`src/rtl/sfx_scheduler_pkg.sv`:
```
// ---------------------------------------------------------------------------
// sfx_pkg: shared types and constants for the sound-effect scheduler.
//   sfx_state_t  : scheduler FSM states (IDLE, MUSIC, PLAY, GAP)
//   SFX_SHOT..SFX_MARCH : requester indices (0 = highest priority)
//   SFX_N_REQ, SFX_PERIOD_W, SFX_DUR_W : default geometry
// ---------------------------------------------------------------------------
package sfx_pkg;

  typedef enum logic [1:0] {
    IDLE  = 2'd0,
    MUSIC = 2'd1,
    PLAY  = 2'd2,
    GAP   = 2'd3
  } sfx_state_t;

  localparam int SFX_SHOT     = 0;
  localparam int SFX_HIT      = 1;
  localparam int SFX_DEATH    = 2;
  localparam int SFX_MARCH    = 3;

  localparam int SFX_N_REQ    = 4;
  localparam int SFX_PERIOD_W = 18;
  localparam int SFX_DUR_W    = 12;

endpackage

```
`src/rtl/sfx_scheduler_if.sv`:
```
// ---------------------------------------------------------------------------
// sfx_scheduler_if: request/tone bus between game logic and the scheduler.
//   master (game logic side): drives sfx_req, sfx_period, sfx_dur,
//                             music_en, music_period
//   slave  (scheduler side) : drives sfx_grant, sfx_active, tone_period,
//                             tone_en, tone_load
// ---------------------------------------------------------------------------
interface sfx_scheduler_if #(
  parameter int N_REQ    = 4,
  parameter int PERIOD_W = 18,
  parameter int DUR_W    = 12
);

  logic [N_REQ-1:0]          sfx_req;
  logic [N_REQ*PERIOD_W-1:0] sfx_period;
  logic [N_REQ*DUR_W-1:0]    sfx_dur;
  logic                      music_en;
  logic [PERIOD_W-1:0]       music_period;

  logic [N_REQ-1:0]          sfx_grant;
  logic [N_REQ-1:0]          sfx_active;
  logic [PERIOD_W-1:0]       tone_period;
  logic                      tone_en;
  logic                      tone_load;

  modport master (
    output sfx_req, sfx_period, sfx_dur, music_en, music_period,
    input  sfx_grant, sfx_active, tone_period, tone_en, tone_load
  );

  modport slave (
    input  sfx_req, sfx_period, sfx_dur, music_en, music_period,
    output sfx_grant, sfx_active, tone_period, tone_en, tone_load
  );

endinterface

```
`src/rtl/sfx_tick_gen.sv`:
```
// ---------------------------------------------------------------------------
// sfx_tick_gen: free-running prescaler, one-cycle tick every TICK_DIV clocks.
//   clk   in  system clock
//   reset in  asynchronous active-high reset (counter to 0)
//   tick  out high for one cycle every TICK_DIV cycles
// ---------------------------------------------------------------------------
module sfx_tick_gen #(
  parameter int TICK_DIV = 50000
) (
  input  logic clk,
  input  logic reset,
  output logic tick
);

  localparam int CNT_W = (TICK_DIV > 2) ? $clog2(TICK_DIV) : 1;

  logic [CNT_W-1:0] cnt_q;
  logic [CNT_W-1:0] cnt_d;
  logic             wrap_s;

  assign wrap_s = (cnt_q == CNT_W'(TICK_DIV - 1));
  assign tick   = wrap_s;

  // next prescaler value: wrap to zero on the last count
  always_comb begin
    if (wrap_s) begin
      cnt_d = '0;
    end else begin
      cnt_d = cnt_q + CNT_W'(1);
    end
  end

  // prescaler register
  always_ff @(posedge clk or posedge reset) begin
    if (reset) begin
      cnt_q <= '0;
    end else begin
      cnt_q <= cnt_d;
    end
  end

endmodule

```
`src/rtl/sfx_scheduler.sv`:
```
// ---------------------------------------------------------------------------
// sfx_scheduler: shares one tone generator between prioritised sound effects
// and a background music tone.
//   clk, reset : 50 MHz clock, asynchronous active-high reset
//   bus (slave): sfx_req/sfx_period/sfx_dur/music_en/music_period in,
//                sfx_grant/sfx_active/tone_period/tone_en/tone_load out
// Build option: define SFX_PREEMPT_EN to let a higher-priority request cut
// the playing effect short (no gap, the preempted effect is dropped).
// ---------------------------------------------------------------------------
module sfx_scheduler
  import sfx_pkg::*;
#(
  parameter int N_REQ     = SFX_N_REQ,
  parameter int PERIOD_W  = SFX_PERIOD_W,
  parameter int DUR_W     = SFX_DUR_W,
  parameter int TICK_DIV  = 50000,
  parameter int GAP_TICKS = 2
) (
  input  logic              clk,
  input  logic              reset,
  sfx_scheduler_if.slave    bus
);

`ifdef SFX_PREEMPT_EN
  localparam bit PREEMPT = 1'b1;
`else
  localparam bit PREEMPT = 1'b0;
`endif

  localparam int IDX_W = (N_REQ > 1) ? $clog2(N_REQ) : 1;
  localparam int GAP_W = (GAP_TICKS > 1) ? $clog2(GAP_TICKS + 1) : 1;

  sfx_state_t          state_q;
  logic [N_REQ-1:0]    pending_q, pending_d;
  logic [IDX_W-1:0]    cur_q;
  logic [DUR_W-1:0]    remaining_q;
  logic [GAP_W-1:0]    gap_q;
  logic [N_REQ-1:0]    grant_q, active_q;
  logic [PERIOD_W-1:0] tone_period_q;
  logic                tone_en_q, tone_load_q;

  logic                tick_s, any_pend_s, grant_ok_s, gap_last_s, music_start_s;
  logic [IDX_W-1:0]    pri_idx_s, grant_idx_s;
  logic [N_REQ-1:0]    grant_oh_s;
  logic [PERIOD_W-1:0] period_sel_s;
  logic [DUR_W-1:0]    dur_sel_s;

  sfx_tick_gen #(.TICK_DIV(TICK_DIV)) u_tick (
    .clk   (clk),
    .reset (reset),
    .tick  (tick_s)
  );

  assign bus.sfx_grant   = grant_q;
  assign bus.sfx_active  = active_q;
  assign bus.tone_period = tone_period_q;
  assign bus.tone_en     = tone_en_q;
  assign bus.tone_load   = tone_load_q;

  // priority encoder, grant selection and pending-register next state
  always_comb begin
    pri_idx_s = '0;
    for (int i = N_REQ - 1; i >= 0; i--) begin
      if (pending_q[i]) begin
        pri_idx_s = IDX_W'(i);
      end
    end
    any_pend_s  = |pending_q;
    gap_last_s  = (gap_q <= GAP_W'(1));
    grant_ok_s  = 1'b0;
    grant_idx_s = pri_idx_s;
    case (state_q)
      IDLE, MUSIC: grant_ok_s = any_pend_s;
      // the last gap tick doubles as the IDLE decision cycle
      GAP:         grant_ok_s = tick_s && gap_last_s && any_pend_s;
      PLAY: begin
        if (PREEMPT && any_pend_s && (pri_idx_s < cur_q)) begin
          grant_ok_s = 1'b1;
        end else if (pending_q[cur_q]) begin
          grant_ok_s  = 1'b1;
          grant_idx_s = cur_q;
        end else begin
          grant_ok_s = 1'b0;
        end
      end
      default:     grant_ok_s = 1'b0;
    endcase
    grant_oh_s    = N_REQ'(1) << grant_idx_s;
    period_sel_s  = bus.sfx_period[int'(grant_idx_s) * PERIOD_W +: PERIOD_W];
    dur_sel_s     = bus.sfx_dur[int'(grant_idx_s) * DUR_W +: DUR_W];
    music_start_s = !grant_ok_s && bus.music_en &&
                    ((state_q == IDLE) || ((state_q == GAP) && tick_s && gap_last_s));
    if (grant_ok_s) begin
      pending_d = (pending_q | bus.sfx_req) & ~grant_oh_s;
    end else begin
      pending_d = pending_q | bus.sfx_req;
    end
  end

  // scheduler FSM with registered outputs
  always_ff @(posedge clk or posedge reset) begin
    if (reset) begin
      state_q       <= IDLE;
      pending_q     <= '0;
      cur_q         <= '0;
      remaining_q   <= '0;
      gap_q         <= '0;
      grant_q       <= '0;
      active_q      <= '0;
      tone_period_q <= '0;
      tone_en_q     <= 1'b0;
      tone_load_q   <= 1'b0;
    end else begin
      pending_q   <= pending_d;
      grant_q     <= grant_ok_s ? grant_oh_s : '0;
      tone_load_q <= 1'b0;
      if (grant_ok_s && (dur_sel_s != '0)) begin
        state_q       <= PLAY;
        cur_q         <= grant_idx_s;
        remaining_q   <= dur_sel_s;
        tone_period_q <= period_sel_s;
        tone_load_q   <= 1'b1;
        tone_en_q     <= 1'b1;
        active_q      <= grant_oh_s;
      end else if (music_start_s) begin
        state_q       <= MUSIC;
        tone_en_q     <= 1'b1;
        tone_period_q <= bus.music_period;
        tone_load_q   <= (bus.music_period != tone_period_q);
      end else begin
        // zero-duration grants also land here: pulse only, state kept
        case (state_q)
          IDLE: begin
            state_q <= IDLE;
          end
          MUSIC: begin
            if (!bus.music_en) begin
              state_q   <= IDLE;
              tone_en_q <= 1'b0;
            end else begin
              // tone_period_q is the registered copy of music_period
              tone_period_q <= bus.music_period;
              tone_load_q   <= (bus.music_period != tone_period_q);
            end
          end
          PLAY: begin
            if (tick_s) begin
              if (remaining_q == DUR_W'(1)) begin
                active_q  <= '0;
                tone_en_q <= 1'b0;
                if (GAP_TICKS != 0) begin
                  state_q <= GAP;
                  gap_q   <= GAP_W'(GAP_TICKS);
                end else begin
                  state_q <= IDLE;
                end
              end else begin
                remaining_q <= remaining_q - DUR_W'(1);
              end
            end
          end
          GAP: begin
            if (tick_s) begin
              if (gap_last_s) begin
                state_q <= IDLE;
              end else begin
                gap_q <= gap_q - GAP_W'(1);
              end
            end
          end
          default: begin
            state_q   <= IDLE;
            tone_en_q <= 1'b0;
            active_q  <= '0;
          end
        endcase
      end
    end
  end

endmodule
```
`src/flat_wrapper.sv`:
```
// flat-port wrapper written by rule: the top's interface ports become plain ports
module sfx_scheduler_flat import sfx_pkg::*;
#(
  parameter int N_REQ     = SFX_N_REQ,
  parameter int PERIOD_W  = SFX_PERIOD_W,
  parameter int DUR_W     = SFX_DUR_W,
  parameter int TICK_DIV  = 50000,
  parameter int GAP_TICKS = 2
)
  (clk, reset, bus_sfx_req, bus_sfx_period, bus_sfx_dur, bus_music_en, bus_music_period, bus_sfx_grant, bus_sfx_active, bus_tone_period, bus_tone_en, bus_tone_load);
  sfx_scheduler_if #(.N_REQ(N_REQ), .PERIOD_W(PERIOD_W), .DUR_W(DUR_W)) bus_i ();
  input  logic clk;
  input  logic reset;
  input wire logic [$bits(bus_i.sfx_req)-1:0] bus_sfx_req;
  input wire logic [$bits(bus_i.sfx_period)-1:0] bus_sfx_period;
  input wire logic [$bits(bus_i.sfx_dur)-1:0] bus_sfx_dur;
  input wire logic [$bits(bus_i.music_en)-1:0] bus_music_en;
  input wire logic [$bits(bus_i.music_period)-1:0] bus_music_period;
  output wire logic [$bits(bus_i.sfx_grant)-1:0] bus_sfx_grant;
  output wire logic [$bits(bus_i.sfx_active)-1:0] bus_sfx_active;
  output wire logic [$bits(bus_i.tone_period)-1:0] bus_tone_period;
  output wire logic [$bits(bus_i.tone_en)-1:0] bus_tone_en;
  output wire logic [$bits(bus_i.tone_load)-1:0] bus_tone_load;
  assign bus_i.sfx_req = bus_sfx_req;
  assign bus_i.sfx_period = bus_sfx_period;
  assign bus_i.sfx_dur = bus_sfx_dur;
  assign bus_i.music_en = bus_music_en;
  assign bus_i.music_period = bus_music_period;
  assign bus_sfx_grant = bus_i.sfx_grant;
  assign bus_sfx_active = bus_i.sfx_active;
  assign bus_tone_period = bus_i.tone_period;
  assign bus_tone_en = bus_i.tone_en;
  assign bus_tone_load = bus_i.tone_load;
  sfx_scheduler #(.N_REQ(N_REQ), .PERIOD_W(PERIOD_W), .DUR_W(DUR_W), .TICK_DIV(TICK_DIV), .GAP_TICKS(GAP_TICKS)) u_core (.clk(clk), .reset(reset), .bus(bus_i));
endmodule
```
`config.mk`:
```
export PLATFORM = asap7
export DESIGN_NAME = sfx_scheduler_flat
export DESIGN_NICKNAME = d
export VERILOG_FILES = /design/src/rtl/sfx_scheduler_pkg.sv /design/src/rtl/sfx_scheduler_if.sv /design/src/rtl/sfx_tick_gen.sv /design/src/rtl/sfx_scheduler.sv /design/src/flat_wrapper.sv
export SDC_FILE = /design/constraint.sdc
export NUM_CORES = 1
export LEC_CHECK = 0
export BUFFER_PORTS_ARGS = -buffer_cell BUFx2_ASAP7_75t_R
export CORE_ASPECT_RATIO = 2
export CORE_MARGIN = 1
export CORE_UTILIZATION = 49
export CORNER = TC
export DETAILED_ROUTE_END_ITERATION = 7
export PLACE_DENSITY_LB_ADDON = 0.3
export SLEW_MARGIN = 25
export SYNTH_ARGS = -nofsm -noshare
export SYNTH_HDL_FRONTEND = slang
export SYNTH_SLANG_ARGS = --single-unit
```
`constraint.sdc`:
```
# times in ps, capacitances in fF
create_clock -name clk -period 445 [get_ports clk]
set_input_delay 22.25 -clock clk [delete_from_list [all_inputs] [get_ports clk]]
set_output_delay 22.25 -clock clk [all_outputs]
set_load 5 [all_outputs]
```
# == Word-level counts from Yosys, hierarchy flattened ==
# Cells that the tools add are included.
# totals
ff_bits,66
latchBits,0
ramBits,0
output_inout_bits,28
mem_bits_ro,0
memories,0
# classes
div_mod_pow,0
eq_ne,17
reduce_logical,26
muxes,50
bitwise,5
n_mul,2
order_cmp,2
add_sub_neg,3
shifts,3
# ops
operator,n
2-to-1 mux 18 bit,4
variable part select 72 x 32 -> 18 bit,1
2-to-1 mux 12 bit,5
variable part select 48 x 32 -> 12 bit,1
2-to-1 mux 2 bit,17
2-to-1 mux 4 bit,7
inequality test 18 bit,1
adder 16 x 1 -> 16 bit (second input constant),1
equality test 16 bit (second input constant),1
2-to-1 mux 16 bit,1
equality test 12 x 1 -> 1 bit (second input constant),1
inequality test 4 x 2 -> 1 bit (second input constant),3
AND reduction 4 bit,3
nonzero test 12 bit,1
subtractor 12 x 1 -> 12 bit (second input constant),1
2-to-1 mux 1 bit,11
inequality test 2 x 1 -> 1 bit (second input constant),4
inequality test 4 x 1 -> 1 bit (second input constant),2
one-hot mux 2 bit (4 select lines),1
nonzero test 2 bit,4
logical AND 1 bit,7
AND reduction 7 bit,1
multiplier 2 x 4 -> 6 bit (second input constant),1
nonzero test 3 bit,2
24 further kinds,27

# == Longest topological paths before layout ==
# Gate-level depths: netlist of run 1.
# logic_depth
word_depth,12
depth_mapped,15
mapped_depth_nobuf,10

# == By module ==
# A second synthesis of run 1 with hierarchy kept.
# unflattened
hier_cells,601
area_unflattened_um2,75.087
# modules_own_cells
module,area_per_inst_um2,n_inst,cells_each
sfx_scheduler,63.773,1,532
sfx_tick_gen,11.314,1,69

# == Worst setup path after synthesis of run 1 ==
# OpenSTA, ideal clock, no wires.
# synth_path
path_kind,flip-flop to flip-flop
start,reg u_core.state_q[1]
end,reg u_core.active_q[1] (netlist: u_core.bus.sfx_active[1])
arrival_time_ps,451.8
setup_ps,22.0
setup_slack_ps,-28.8
synth_period_minus_slack_ps,473.8
path_stages_with_launch,15
path_buffers,4
path_cell_list,DFFASRHQNx1 > BUFx6f > INVx3 > OA211x2 > AO222x2 > BUFx6f > OA211x2 > AO221x1 > AO22x1 > OR5x1 > OA21x2 > BUFx6f > BUFx6f > OR3x1 > NAND2x1
# synth_via
elab_chain_len,8
word_cells_on_any_way,24
classes_between,mul (1); eq/ne (4); shift (2); mux (3); reduce/logical (14)
# synth_lines
element,line,text
from (decl),sfx_scheduler.sv:33,sfx_state_t state_q;
from (signal assigned),sfx_scheduler.sv:103,state_q <= IDLE;
from (signal assigned),sfx_scheduler.sv:118,state_q <= PLAY;
from (signal assigned),sfx_scheduler.sv:126,state_q <= MUSIC;
equality test 2 bit (tied with other cells),"sfx_scheduler.sv:72, sfx_scheduler.sv:132",
2-to-1 mux 2 bit or OR reduction 2 bit (tied branches),sfx_scheduler.sv:72,case (state_q)
multiplier 2 x 2 -> 4 bit or one-hot mux 1 bit (3 select lines) (tied branches),"sfx_scheduler.sv:90, sfx_scheduler.sv:72",
variable part select 48 x 32 -> 12 bit or logical NOT 1 bit (tied branches),"sfx_scheduler.sv:90, sfx_scheduler.sv:91",
nonzero test 12 bit or logical AND 1 bit (tied branches),"sfx_scheduler.sv:117, sfx_scheduler.sv:91",
logical AND 1 bit (on tied branches),"sfx_scheduler.sv:117, sfx_scheduler.sv:91",
inequality test 2 bit (no source line) or nonzero test 2 bit (tied branches),n/a,
AND reduction 4 bit (no source line),n/a,
to (signal assigned),sfx_scheduler.sv:124,active_q <= grant_oh_s;
to (decl),sfx_scheduler.sv:38,"logic [N_REQ-1:0] grant_q, active_q;"
# Parallel ways exist; a longest one is shown, timed or not.
# A chain may end at the register's enable or synchronous reset.

# == Worst setup path after layout of run 1 ==
# layout_path
start,reg u_core.state_q[1]
end,reg u_core.active_q[2] (netlist: u_core.bus.sfx_active[2])
# The elaborated chain is that of the path after synthesis.

==> results, run 1 <==
- For this run, the number of Yosys warnings is 1.
- The number of DRC violations after detailed-routing iteration 0 is about 130.
- The total negative slack for setup checks is -425 ps.
- The fraction of final layout cells sized beyond drive strength 1 is 0.472.
- The first global-routing pass estimated 2810 um of wire.
- The total power divided by cell area is roughly 17000 nW/um^2.
- Prior to clock tree synthesis, the placed netlist has a worst setup slack of -28.4 ps.
- In this run, distinct cell masters in the synthesized netlist total 31.
- Of the post-synthesis cell area, the dominant cell type holds 0.338.
- Counting the buffers created by CTS gives 9.
- The fraction of the cycle the final worst path needs is 1.04.
- Synthesis produced a netlist whose cell count is around 580.
- The worst pin sits at a relative slew slack of 0.342.
- At the worst endpoint, the arrival time is 507 ps.
- The mapped cell area is 74.0 um^2.
- The number of global-route vias before repair is approximately 6000.
- In this run the deepest clock path goes through 2 buffers.
- The setup path with the least slack is of type reg2reg.
- The peak clock frequency supported by timing is roughly 2.2 GHz.
- The footprint of the flip-flops and latches is about 25 um^2.
- The die width is around 11 um.
- The count of final max-slew check failures was 0.
- The floorplan step defined a core boundary enclosing between 100 and 150 um^2.
- The H-tree depth is 3.
- The largest voltage drop on the vdd net is 0.00626 V.
- The total wire length is ~1800 um.
- Across every metal layer, demand over resource in global routing totals 0.107.
- The repair_antennas step left the layout with diodes totalling 0.
- The fraction of registers with async set or reset after synthesis is 1.00.
- Global routing finished with a remaining overflow of 0.
- In this run the worst hold path is classified as in2async.
- The total half-perimeter wirelength after legalization and detailed placement is ~1400 um.
- The area enclosed by the die boundary is 207 um^2.
- The data required time at the worst endpoint is 489 ps.
- In the final routing, the length of wire on M2 measures between 500 and 600 um.
- Dividing the detail-routed wire length by the instance count gives between 1.5 and 2 um.
- A synthesized cell averages between 0.1 and 0.15 um^2.
- The residual antenna-violating net count after detailed routing is 0.
- The flow ran to the end, but the final reports show violations.
- The final layout contains around 990 nets.
- At the later pin of the worst-skew pair, clock insertion delay measures 63 ps.
- The top-level port count is about 170.
- The initialized floorplan defines 64 standard-cell rows.
- Summing all multi-input logic gate instances after layout gives 42.6 um^2.
- The top fanout value on the critical path is 8.
- The design draws roughly 1.7 mW.
- Setup repair after global routing could not meet its margin everywhere.
- Summing all placed instances gives a cell area of between 90 and 100 um^2.
- In this run the vertical extent of the chip is 19.4 um.
- After detailed routing, the number of remaining DRC violations is 0.
- The finished cells cover around 98 um^2.
- The CTS root buffer is BUFx4_ASAP7_75t_R.
- The worst path in the final design needs a cycle of about 460 ps, including I/O delays and setup.
- The tool flagged a number of max-cap violations equal to 0.
- The routed design uses around 240 um of M4 wire.
- The sort of element at the end of the critical path is a register.
- Counting every sink on the clock net gives 66.
- Relative to the synthesized area, the layout overhead comes to 32.5%.
- The final design utilization is 0.657.
- After synthesis, the cell types taking the most area are DFFASRHQNx1_ASAP7_75t_R 34%, OA211x2_ASAP7_75t_R 7.7%, NAND2x1_ASAP7_75t_R 5.9%.
- At the pin with the least slew margin, the transition time is ~210 ps.
- After clock tree synthesis, the clock-pin slew on the worst setup and hold paths is 23 ps.
- The total number of vias is 6305.
- The checks that failed: setup timing.
- The cell taking the most area after synthesis is DFFASRHQNx1_ASAP7_75t_R.
- Counting flops and latches in the post-synthesis netlist gives between 60 and 70.
- The pin count of the biggest net entering global routing is 76.
- The worst setup path is launched from a register.
- For this design the static power due to leakage is around 74 nW.
- The hold violation count in the final report is 0.
- The predominant post-synthesis flop cell is DFFASRHQNx1_ASAP7_75t_R.
- The wire length on M3 is between 800 and 900 um.
- The clock tree from TritonCTS is built.
- Buffers placed on the I/O ports in this run total about 170.
- On the final layout, the worst clock skew is between 4 and 5 ps.
- The sequential element share of the synthesized area is 0.338.
- In the post-route analysis, the smallest setup slack over all paths is -18.6 ps.
- The filler cells instantiated in the layout total between 800 and 900.
- The average vias per placed instance is between 6 and 7.
- Setup violations remaining at the end of the flow were counted as 38.
- At the end of routability-driven placement, the weighted congestion stood at approximately 0.58.
- For this configuration, the core starts out at a cell density of 0.496.
- The first TritonRoute pass finished after 4 iterations.
[layout by cell type (no fill, tap or decap)]
cell                       n
BUFx4_ASAP7_75t_R          9
TIEHIx1_ASAP7_75t_R       66
OR5x1_ASAP7_75t_R          2
BUFx6f_ASAP7_75t_R        11
AO21x1_ASAP7_75t_R        23
XOR2x2_ASAP7_75t_R        25
BUFx10_ASAP7_75t_R         2
XNOR2x2_ASAP7_75t_R       14
AND5x1_ASAP7_75t_R         5
INVx1_ASAP7_75t_R         86
OAI21x1_ASAP7_75t_R       26
AND2x4_ASAP7_75t_R         6
AO211x2_ASAP7_75t_R        6
AND2x2_ASAP7_75t_R        13
AO32x1_ASAP7_75t_R         1
NOR2x1_ASAP7_75t_R         9
INVx4_ASAP7_75t_R          3
OR3x1_ASAP7_75t_R         35
BUFx3_ASAP7_75t_R         35
NAND2x1_ASAP7_75t_R       50
AND4x1_ASAP7_75t_R        12
OR2x2_ASAP7_75t_R          3
AO22x1_ASAP7_75t_R         4
AOI21x1_ASAP7_75t_R        2
OR4x1_ASAP7_75t_R          9
DFFASRHQNx1_ASAP7_75t_R   66
BUFx16f_ASAP7_75t_R        2
BUFx2_ASAP7_75t_R        178
OA211x2_ASAP7_75t_R       49
AO221x1_ASAP7_75t_R        6
AOI22x1_ASAP7_75t_R        1
AND3x1_ASAP7_75t_R        47
AO222x2_ASAP7_75t_R        2
INVx2_ASAP7_75t_R          1
OA21x2_ASAP7_75t_R        43
INVx3_ASAP7_75t_R          1
[power by group]
group	switching, mW	internal, mW
Sequential	0.0441	0.249
Combinational	0.591	0.642
Clock	0.0636	0.0623
Total	0.699	0.953
[state kept, by name, summed over array words and instances (netlist names)]
name,cells
u_core.bus.tone_load,1
u_core.gap_q,2
u_core.state_q,2
u_core.pending_q,4
u_core.remaining_q,12
u_core.u_tick.cnt_q,16
u_core.bus.tone_period,18
u_core.bus.sfx_grant,4
u_core.bus.tone_en,1
u_core.cur_q,2
u_core.bus.sfx_active,4
[final cells by class]
class / count / share of cell area
Multi-Input combinational cell: 393 / 0.435
Sequential cell: 66 / 0.255
Timing Repair Buffer: 224 / 0.185
Inverter: 88 / 0.0399
Tap cell: 128 / 0.0381
Tie cell: 66 / 0.0295
Clock buffer: 13 / 0.0150
Clock inverter: 3 / 0.00253
[cells by family (layout without fill, tap and decap cells)]
| group | Yosys count | count (layout) | share of synthesized area |
|---|---|---|---|
| AO/OA/AOI/OAI | 161 | 163 | 0.250 |
| XOR/XNOR | 39 | 39 | 0.0845 |
| buffers and inverters | 124 | 328 | 0.0938 |
| flip-flops | 66 | 66 | 0.338 |
| other | 1 | 66 | 0.000591 |
| AND/OR/NAND/NOR | 191 | 191 | 0.233 |
[metal layers]
layer  vias to the layer above  global-route usage  part of all wire
M1                        2480                   -                 -
M2                        3264               0.229              0.33
M3                         471               0.202              0.47
M4                          90              0.0431              0.13
M5                           0              0.0537             0.069
M6                           0                   0                 0
M7                           -                   0                 0
[critical path, stage by stage (launching register included)]
cell	delay, ps
DFFASRHQNx1_ASAP7_75t_R	72
INVx4_ASAP7_75t_R	11
OA211x2_ASAP7_75t_R	43
AO222x2_ASAP7_75t_R	54
OA211x2_ASAP7_75t_R	41
AO221x1_ASAP7_75t_R	33
AO22x1_ASAP7_75t_R	28
OR5x1_ASAP7_75t_R	51
OA21x2_ASAP7_75t_R	37
BUFx6f_ASAP7_75t_R	26
OR3x1_ASAP7_75t_R	32
NAND2x1_ASAP7_75t_R	12
[cells in the mapped netlist, types with 2 or more instances]
cell type,number
INVx1_ASAP7_75t_R,87
DFFASRHQNx1_ASAP7_75t_R,66
NAND2x1_ASAP7_75t_R,50
OA211x2_ASAP7_75t_R,49
AND3x1_ASAP7_75t_R,47
OA21x2_ASAP7_75t_R,42
OR3x1_ASAP7_75t_R,35
BUFx2_ASAP7_75t_R,28
OAI21x1_ASAP7_75t_R,26
XOR2x2_ASAP7_75t_R,25
AO21x1_ASAP7_75t_R,23
AND2x2_ASAP7_75t_R,19
XNOR2x2_ASAP7_75t_R,14
AND4x1_ASAP7_75t_R,12
NOR2x1_ASAP7_75t_R,9
OR4x1_ASAP7_75t_R,9
AO211x2_ASAP7_75t_R,6
AO221x1_ASAP7_75t_R,6
AND5x1_ASAP7_75t_R,5
AO22x1_ASAP7_75t_R,4
BUFx6f_ASAP7_75t_R,4
BUFx4f_ASAP7_75t_R,3
OR2x2_ASAP7_75t_R,3
AOI21x1_ASAP7_75t_R,2
OR5x1_ASAP7_75t_R,2
[path summary, 6_finish.rpt]
path | depth (start not counted) | start | slack, ps | endpoint
max | 11 | u_core.state_q[1] | -19 | u_core.bus.sfx_active[2]
min | 2 | reset | 1 | u_core.gap_q[1]
max reg2reg | 11 | u_core.state_q[1] | -19 | u_core.bus.sfx_active[2]
min reg2reg | 2 | u_core.bus.sfx_active[1] | 68 | u_core.bus.sfx_active[1]
max in group asynchronous | 3 | reset | 321 | u_core.bus.tone_period[2]
min in group clk | 5 | bus_sfx_req[3] | 3 | u_core.pending_q[3]
[stage by stage]
stage / cells / hold slack, ps
after detailed placement: 946 / 56.4
after global placement: 946 / 55.7
final: 981 / 1.07
after CTS: 975 / 1.42
after global routing: 981 / 0.287
after floorplan: 647 / 37.6
[repair_timing]
action | 4_1_cts | 5_1_grt
endpoints found under the hold margin | 4 | 0
pin swaps | 6 | 7
hold buffers | 4 | 0
setup endpoints to repair | 38 | 41
cloned | 3 | 0
gates resized for setup | 6 | 3
setup buffers | 6 | 5
No activity file was read; power rests on OpenSTA's default activity.
==> inputs of run 2 (changes only) <==
--- a/config.mk
+++ b/config.mk
@@ -6,7 +6,7 @@
 export NUM_CORES = 1
 export LEC_CHECK = 0
 export BUFFER_PORTS_ARGS = -buffer_cell BUFx2_ASAP7_75t_R
-export CORE_ASPECT_RATIO = 2
+export CORE_ASPECT_RATIO = 0.6
 export CORE_MARGIN = 1
 export CORE_UTILIZATION = 49
 export CORNER = TC
==> results, run 2 (synthesis results as in run 1) <==
- The run finished, with violations left.
- The checks that failed: hold timing, setup timing.
- The type of the setup path with the least slack is reg2reg.
- The number of placed instances, taps included is 893 (-5.6%).
- The diode insertion count for antenna repair is 0 (unchanged).
- The area growth from synthesis to layout is 29.4%.
- The worst setup path is captured at a register.
- The final-layout fill cell count is 747 (-12%).
- The clock edge transition at the registers on the reported setup and hold paths is 26 ps (+4 ps).
- The number of global-route vias before repair is 6104 (+0.16%).
- The internal power of the cells is 0.920 mW (-3.5%).
- The wire length of the first global-routing pass is 3100 um (+10%).
- The number of remaining DRC errors was 0 (unchanged).
- The number of search-and-repair iterations in the first detailed-routing pass was 4 (unchanged).
- The worst-case headroom to the max-slew limit is 0.328 (-0.0144).
- In the layout the commonest cells are 179 x BUFx2_ASAP7_75t_R, 86 x INVx1_ASAP7_75t_R, 66 x DFFASRHQNx1_ASAP7_75t_R, 66 x TIEHIx1_ASAP7_75t_R, 50 x NAND2x1_ASAP7_75t_R.
- The worst setup path is launched from a register.
- The actual slew at the worst max-slew pin is 215 ps (+4.61 ps).
- The number of clock sinks is 66 (unchanged).
- The leakage component of the power is 72.7 nW (-1.4%).
- The footprint of the flip-flops and latches was 25.0 um^2 (unchanged).
- The kind of cell adding the most delay to the critical path is compound AO/OA/AOI/OAI gates.
- The pin count of the biggest net entering global routing is 75 (-1.3%).
- The clock tree from TritonCTS is built.
- The area enclosed by the die boundary is 206 um^2 (-0.66%).
- The fraction of final layout cells sized beyond drive strength 1 was 0.472 (unchanged).
- Setup repair after global routing could not meet its margin everywhere.
- The data required time at the worst endpoint came to 493 ps (+4 ps).
- The clock skew was 5.00 ps (+0.326 ps).
- The total power divided by cell area came to 17300 nW/um^2 (+2.5%).
- The logic gate share of total power came to 0.743 (-0.003).
- The minimum hold slack is -0.811 ps (-1.88 ps).
- The worst endpoint data arrival time is 521 ps (+13 ps).
- The TritonCTS buffer count is 9 (unchanged).
- The final net count is 993 (unchanged).
- The initial cell density of the core is 0.509 (+0.0138).
- The final design utilization is 0.659 (+0.00266).
- The die width is 17.9 um (+67%).
- The area of the placeable core is 145 um^2 (-2.7%).
- The average vias per placed instance is 7.35 (+14%).
- The peak clock frequency supported by timing is 2.12 GHz (-1.8%).
- The total half-perimeter wirelength after legalization and detailed placement is 1620 um (+16%).
- The total congestion overflow came to 0 (unchanged).
- The worst reg-to-reg setup slack is -27 ps (-9 ps).
- The signal on the critical path passes through INVx4, OA211x2, AO222x2, BUFx6f, OA211x2, AO211x2, AO22x1, OR5x1, OA21x2, BUFx10, OAI21x1, OA21x2.
- The top fanout value on the critical path was 21 (+13).
- In this run the worst hold path is classified as in2async.
- The count of input and output buffers was 172 (unchanged).
- The total wire length was 2040 um (+16%).
- The largest voltage drop on the vdd net is 0.00948 V (+52%).
- The slowest stage cell on the critical path is DFFASRHQNx1_ASAP7_75t_R.
- The non-filler instance count after layout is 921 (-6.1%).
- The final setup violation count is 41 (+7.9%).
- Leaving out fill and tap cells, the most frequent cell in the layout is BUFx2_ASAP7_75t_R.
- The residual antenna-violating net count after detailed routing was 0 (unchanged).
- The shortest clock period the worst path allows after layout is 472 ps (+8.60 ps).
- The largest buffer count on any clock path is 2 (unchanged).
- The switching part of the total power is 0.444 (+0.0212).
- The top-level port count is 173 (unchanged).
- The row count is 34 (-47%).
- The number of violations of the max-capacitance limit came to 0 (unchanged).
- The delay contributed by the slowest stage of the critical path is 73 ps (about the same).
- The average wire length per cell after detail routing is 2.22 um (+24%).
- The power after layout is 1.65 mW (+0.16%).
- The hold violation count in the final report came to 2 (+2).
- The root buffer cell chosen for the clock tree is BUFx4_ASAP7_75t_R.
- The total number of vias came to 6770 (+7.4%).
- The die height was 11.5 um (-41%).
- The switching power summed over all nets came to 0.735 mW (+5.2%).
- The latest clock arrival within the worst-skew pair is 64 ps (about the same).
- The number of DRC violations after detailed-routing iteration 0 is 189 (+49%).
- The number of flip-flops under the largest register name is 18 (unchanged).
- The H-tree depth is 3 (unchanged).
- The total buffers and inverters traversed by the critical path came to 3 (+1).
- The sequential fraction of design power is 0.179 (about the same).
- The last weighted congestion value of the routability-driven placer is 0.627 (+8.4%).
- The worst slack at placement was -30.5 ps (-2.12 ps).
- The worst-case setup margin in the final layout is -27.2 ps (-8.60 ps).
- The count of final max-slew check failures is 0 (unchanged).
- The total global-route track usage is 0.118 (+0.0110).
- The proportion of power drawn by the clock network is 0.078 (+0.002).
- The fraction of the cycle the final worst path needs was 1.06 (+0.0193).
- The total area of multi-input combinational cells is 42.2 um^2 (-1.1%).
run 2: final cells by class:
| class | instances | share of cell area |
|---|---|---|
| clock inverters | 6 | 0.00822 |
| multi-input cells | 392 | 0.440 |
| well taps | 68 | 0.0207 |
| inverters | 88 | 0.0408 |
| clock buffers | 10 | 0.0117 |
| tie cells | 66 | 0.0302 |
| flip-flops and latches | 66 | 0.261 |
| repair buffers | 225 | 0.187 |
run 2: timing repair:
action	CTS	global route
gates cloned	3	0
hold buffers	4	2
setup buffers	1	2
pin swaps	1	1
resized for setup	8	1
hold endpoints to repair	4	2
endpoints found under the setup margin	42	42
run 2: path summary, 6_finish.rpt:
kind / from / endpoint / depth (start not counted)
max: u_core.state_q[1] / u_core.bus.tone_period[0] / 12
min: reset / u_core.bus.tone_period[3] / 2
max reg2reg: u_core.state_q[1] / u_core.bus.tone_period[0] / 12
min reg2reg: u_core.bus.sfx_active[2] / u_core.bus.sfx_active[2] / 2
max in group asynchronous: reset / u_core.bus.sfx_grant[0] / 3
min in group clk: bus_music_period[16] / u_core.bus.tone_period[16] / 3
run 2: power by group through the flow:
stage / clock network, mW / registers, mW / logic [mW]
2_1_floorplan: 0 / 0.295 / 0.975
3_3_place_gp: 0 / 0.298 / 1.16
4_1_cts: 0.129 / 0.296 / 1.21
5_1_grt: 0.135 / 0.299 / 1.27
6_report: 0.128 / 0.296 / 1.23
3_5_place_dp: 0 / 0.300 / 1.17
run 2: stage by stage:
stage | TNS, ps | cell area [um^2]
after floorplan | -581 | 77.0
final | -796 | 95.7
after global routing | -1146 | 95.7
after detailed placement | -788 | 92.4
after CTS | -624 | 95.4
after global placement | -508 | 92.4
run 2: layer usage:
layer,up-vias,track usage,wire (um)
M7,-,0,0
M6,0,0,0
M5,0,0.0317,83
M4,116,0.0461,324
M3,637,0.202,855
M2,3539,0.303,780
M1,2478,-,-
==> inputs of run 3 (changes only) <==
--- a/config.mk
+++ b/config.mk
@@ -5,14 +5,15 @@
 export SDC_FILE = /design/constraint.sdc
 export NUM_CORES = 1
 export LEC_CHECK = 0
+export ABC_AREA = 1
 export BUFFER_PORTS_ARGS = -buffer_cell BUFx2_ASAP7_75t_R
 export CORE_ASPECT_RATIO = 0.6
 export CORE_MARGIN = 1
-export CORE_UTILIZATION = 49
+export CORE_UTILIZATION = 50
 export CORNER = TC
 export DETAILED_ROUTE_END_ITERATION = 7
 export PLACE_DENSITY_LB_ADDON = 0.3
-export SLEW_MARGIN = 25
+export SLEW_MARGIN = 20
 export SYNTH_ARGS = -nofsm -noshare
 export SYNTH_HDL_FRONTEND = slang
 export SYNTH_SLANG_ARGS = --single-unit
==> results, run 3 <==
- The run finished, with violations left.
- The final reports fail on setup timing.
- In the layout the commonest cells are 211 x BUFx2_ASAP7_75t_R, 120 x INVx1_ASAP7_75t_R, 66 x DFFASRHQNx1_ASAP7_75t_R, 66 x TIEHIx1_ASAP7_75t_R, 63 x BUFx3_ASAP7_75t_R.
- The data required time at the worst endpoint is 493 ps (about the same).
- The synthesized flop and latch total came to 66 (unchanged).
- The TritonCTS buffer count was 9 (unchanged).
- The mapped cell area was 86.3 um^2 (+17%).
- The latest clock arrival within the worst-skew pair came to 65 ps (about the same).
- The number of cells on the worst reg-to-reg path came to 18 (+6).
- The path with the worst hold slack has its endpoint at u_core.bus.tone_period[15].
- The sort of element at the end of the critical path is a register.
- The H-tree depth is 3 (unchanged).
- The worst slack at placement came to -26.4 ps (+4.04 ps).
- The largest voltage drop on the vdd net came to 0.00183 V (-81%).
- The die height is 12.2 um (+5.7%).
- The area fraction of the dominant cell type after synthesis is 0.290 (-0.0483).
- Along the worst hold path, the cell count comes to 5.
- The number of search-and-repair iterations in the first detailed-routing pass is 4 (unchanged).
- The last weighted congestion value of the routability-driven placer was 0.558 (-11%).
- The hold violation count in the final report was 0 (-2).
- The largest buffer count on any clock path is 2 (unchanged).
- Leaving out fill and tap cells, the most frequent cell in the layout is BUFx2_ASAP7_75t_R.
- The number of flip-flops under the largest register name is 18 (unchanged).
- The leakage component of the power is 105 nW (+45%).
- The diode insertion count for antenna repair is 0 (unchanged).
- The mean instance size in the synthesized netlist is 0.126 um^2 (-0.87%).
- The area enclosed by the die boundary is 231 um^2 (+12%).
- The clock skew is 5.00 ps (-0.00667 ps).
- The worst min-delay path startpoint is bus_sfx_period[51].
- The worst-case setup margin in the final layout is -15.0 ps (+12.1 ps).
- The final-layout fill cell count is 938 (+26%).
- The footprint of the flip-flops and latches is 25.0 um^2 (unchanged).
- The reg-to-reg critical path startpoint is u_core.state_q[0].
- The number of instances in the synthesized netlist is 685 (+18%).
- The endpoint of the lowest-slack register-to-register path is u_core.bus.tone_period[9].
- The share of the synthesized area in compound gates (AO/OA/AOI/OAI) came to 0.274 (+0.0240).
- The total half-perimeter wirelength after legalization and detailed placement is 1690 um (+4.3%).
- The power after layout is 0.317 mW (-81%).
- The delay contributed by the slowest stage of the critical path came to 78 ps (+5 ps).
- The non-filler instance count after layout is 1112 (+21%).
- In the synthesized netlist, the cells that appear most often are 123 x INVx1_ASAP7_75t_R, 66 x DFFASRHQNx1_ASAP7_75t_R, 62 x NAND2x1_ASAP7_75t_R.
- The initial cell density of the core is 0.511 (+0.00184).
- The number of placed instances, taps included is 1046 (+17%).
- The worst setup path is launched from a register.
- The number of distinct library cell variants in the gate-level netlist after synthesis came to 37 (+19%).
- The number of violations of the max-capacitance limit is 0 (unchanged).
- The final setup violation count came to 31 (-24%).
- The xor-xnor portion of the synthesized cell area is 0.0539 (-0.0307).
- The total congestion overflow was 0 (unchanged).
- The average vias per placed instance was 6.56 (-11%).
- The worst hold path belongs to the class in2reg.
- The actual slew at the worst max-slew pin is 225 ps (+9.90 ps).
- The number of clock sinks is 66 (unchanged).
- The clock edge transition at the registers on the reported setup and hold paths is 25 ps (about the same).
- The fraction of final layout cells sized beyond drive strength 1 is 0.416 (-0.0563).
- Tracing the worst setup path back leads to its startpoint at u_core.state_q[0].
- The fraction of the mapped netlist area in simple logic gates is 0.280 (+0.0476).
- The clock tree from TritonCTS is built.
- The fraction of registers with async set or reset after synthesis is 1.00 (unchanged).
- The number of global-route vias before repair is 6893 (+13%).
- The count of final max-slew check failures is 0 (unchanged).
- The setup path with the least slack is of type reg2reg.
- The final net count came to 1178 (+19%).
- The worst endpoint data arrival time came to 508 ps (-13 ps).
- The total power divided by cell area is 2750 nW/um^2 (-84%).
- The shortest clock period the worst path allows after layout is 460 ps (-12.1 ps).
- The minimum hold slack is 0.458 ps (+1.27 ps).
- From synthesis to final layout, the design area changed by 33.7%.
- The pin count of the biggest net entering global routing is 47 (-37%).
- The row count is 37 (+8.8%).
- Setup repair after global routing could not meet its margin everywhere.
- The CTS root buffer is BUFx4_ASAP7_75t_R.
- The count of input and output buffers came to 172 (unchanged).
- The fraction of the cycle the final worst path needs was 1.03 (-0.0273).
- The number of warnings printed during yosys synthesis was 1 (unchanged).
- The die width came to 19.0 um (+6.2%).
- The total number of vias is 7291 (+7.7%).
- The number of DRC violations after detailed-routing iteration 0 is 102 (-46%).
- DFFASRHQNx1_ASAP7_75t_R takes more of the synthesized area than any other cell.
- The sequential element share of the synthesized area is 0.290 (-0.0483).
- The total area of multi-input combinational cells came to 52.9 um^2 (+26%).
- By area the synthesized netlist is led by DFFASRHQNx1_ASAP7_75t_R 29%, AOI21x1_ASAP7_75t_R 8.0%, OAI21x1_ASAP7_75t_R 8.0%.
- The slowest stage cell on the critical path is DFFASRHQNx1_ASAP7_75t_R.
- The top fanout value on the critical path was 37 (+76%).
- The area share of fa/ha/maj cells after synthesis is 0 (unchanged).
- The predominant post-synthesis flop cell is DFFASRHQNx1_ASAP7_75t_R.
- The top-level port count is 173 (unchanged).
- The largest family of logic cells by synthesized area is simple AND/OR/NAND/NOR gates.
- The number of remaining DRC errors came to 0 (unchanged).
- The wire length of the first global-routing pass is 3320 um (+7.2%).
- The area of the placeable core is 169 um^2 (+16%).
- The worst reg-to-reg setup slack is -15 ps (+12 ps).
- The total wire length came to 2090 um (+2.2%).
- INVx1_ASAP7_75t_R is the most common cell in the netlist.
- The peak clock frequency supported by timing was 2.17 GHz (+2.6%).
- The residual antenna-violating net count after detailed routing is 0 (unchanged).
- The average wire length per cell after detail routing came to 1.88 um (-15%).
- The worst-case headroom to the max-slew limit is 0.297 (-0.0309).
- The total global-route track usage is 0.111 (-0.00692).
- Traced cell by cell, the critical path runs through INVx3, NOR2x2, NAND2x1, NOR2x1, OAI21x1, BUFx6f, NAND2x1, NOR2x1, OAI21x1, NAND2x1, NOR2x1, NAND3x1, OAI21x1, BUFx10, BUFx3, NOR2x1, OAI21x1, NAND2x2.
[run 3: changes by cell type after synthesis, sizes merged, moves of 30 or more]
cell   change
AOI21     +57
NOR2      +56
OA211     -48
INV       +39
OA21      -38
NAND2     +35
OAI21     +33
OR3       -30
[run 3: cell type report]
| class | count | share of cell area |
|---|---|---|
| multi-input combinational | 462 | 0.459 |
| timing repair buffer | 301 | 0.218 |
| sequential | 66 | 0.217 |
| inverter | 127 | 0.0496 |
| tie | 66 | 0.0250 |
| tap | 74 | 0.0187 |
| clock buffer | 10 | 0.00859 |
| clock inverter | 6 | 0.00442 |
[run 3: worst max-delay path by stage]
stage          slack (ps)  depth (start not counted)                          to
2_1_floorplan         -37                         17  u_core.bus.tone_period[10]
3_3_place_gp          -17                         17       u_core.remaining_q[1]
3_5_place_dp          -26                         17       u_core.remaining_q[0]
4_1_cts                -5                         19   u_core.bus.tone_period[4]
6_report              -15                         18   u_core.bus.tone_period[9]
5_1_grt               -30                         18   u_core.bus.tone_period[2]
[run 3: kinds of logic after synthesis]
family                    count (synthesis)
DFF                                      66
and+or+nand+nor                         243
other                                     1
xor gates and xnor gates                 29
AOI/OAI and AO/OA                       190
buffers and inverters                   156
[run 3: metrics by stage]
| step | utilization | TNS, ps | area (um^2) |
|---|---|---|---|
| 4_1_cts | 0.675 | -70.3 | 114 |
| 5_1_grt | 0.684 | -848 | 115 |
| 2_1_floorplan | - | -862 | 89.5 |
| 3_5_place_dp | 0.645 | -650 | 109 |
| 6_report | 0.684 | -233 | 115 |
| 3_3_place_gp | 0.645 | -373 | 109 |
[run 3: layer usage]
layer / vias to the layer above / global-route usage / wire length [um]
M7: - / 0 / 0
M6: 0 / 0 / 0
M5: 0 / 0.0394 / 104
M4: 114 / 0.0426 / 258
M3: 519 / 0.185 / 869
M2: 3785 / 0.282 / 857
M1: 2873 / - / -
[run 3: power breakdown]
group / switching, mW / total, mW / internal [mW] / leakage [nW]
clock network: 0.0706 / 0.116 / 0.0451 / 1.73
registers: 0.00200 / 0.117 / 0.115 / 10.5
logic: 0.0420 / 0.0846 / 0.0425 / 92.8
[run 3: timing repair]
| item | 4_1_cts | 5_1_grt |
|---|---|---|
| pin swaps | 28 | 3 |
| resized for setup | 2 | 23 |
| hold buffers | 36 | 2 |
| setup buffers | 9 | 3 |
| hold endpoints to repair | 23 | 3 |
| endpoints found under the setup margin | 38 | 38 |
[run 3: critical path, delay by kind of cell (launching register included)]
family	cells	cell delay (ps)
DFF	1	78
AOI/OAI and AO/OA	4	75
and+or+nand+nor	10	160
buffers and inverters	4	115
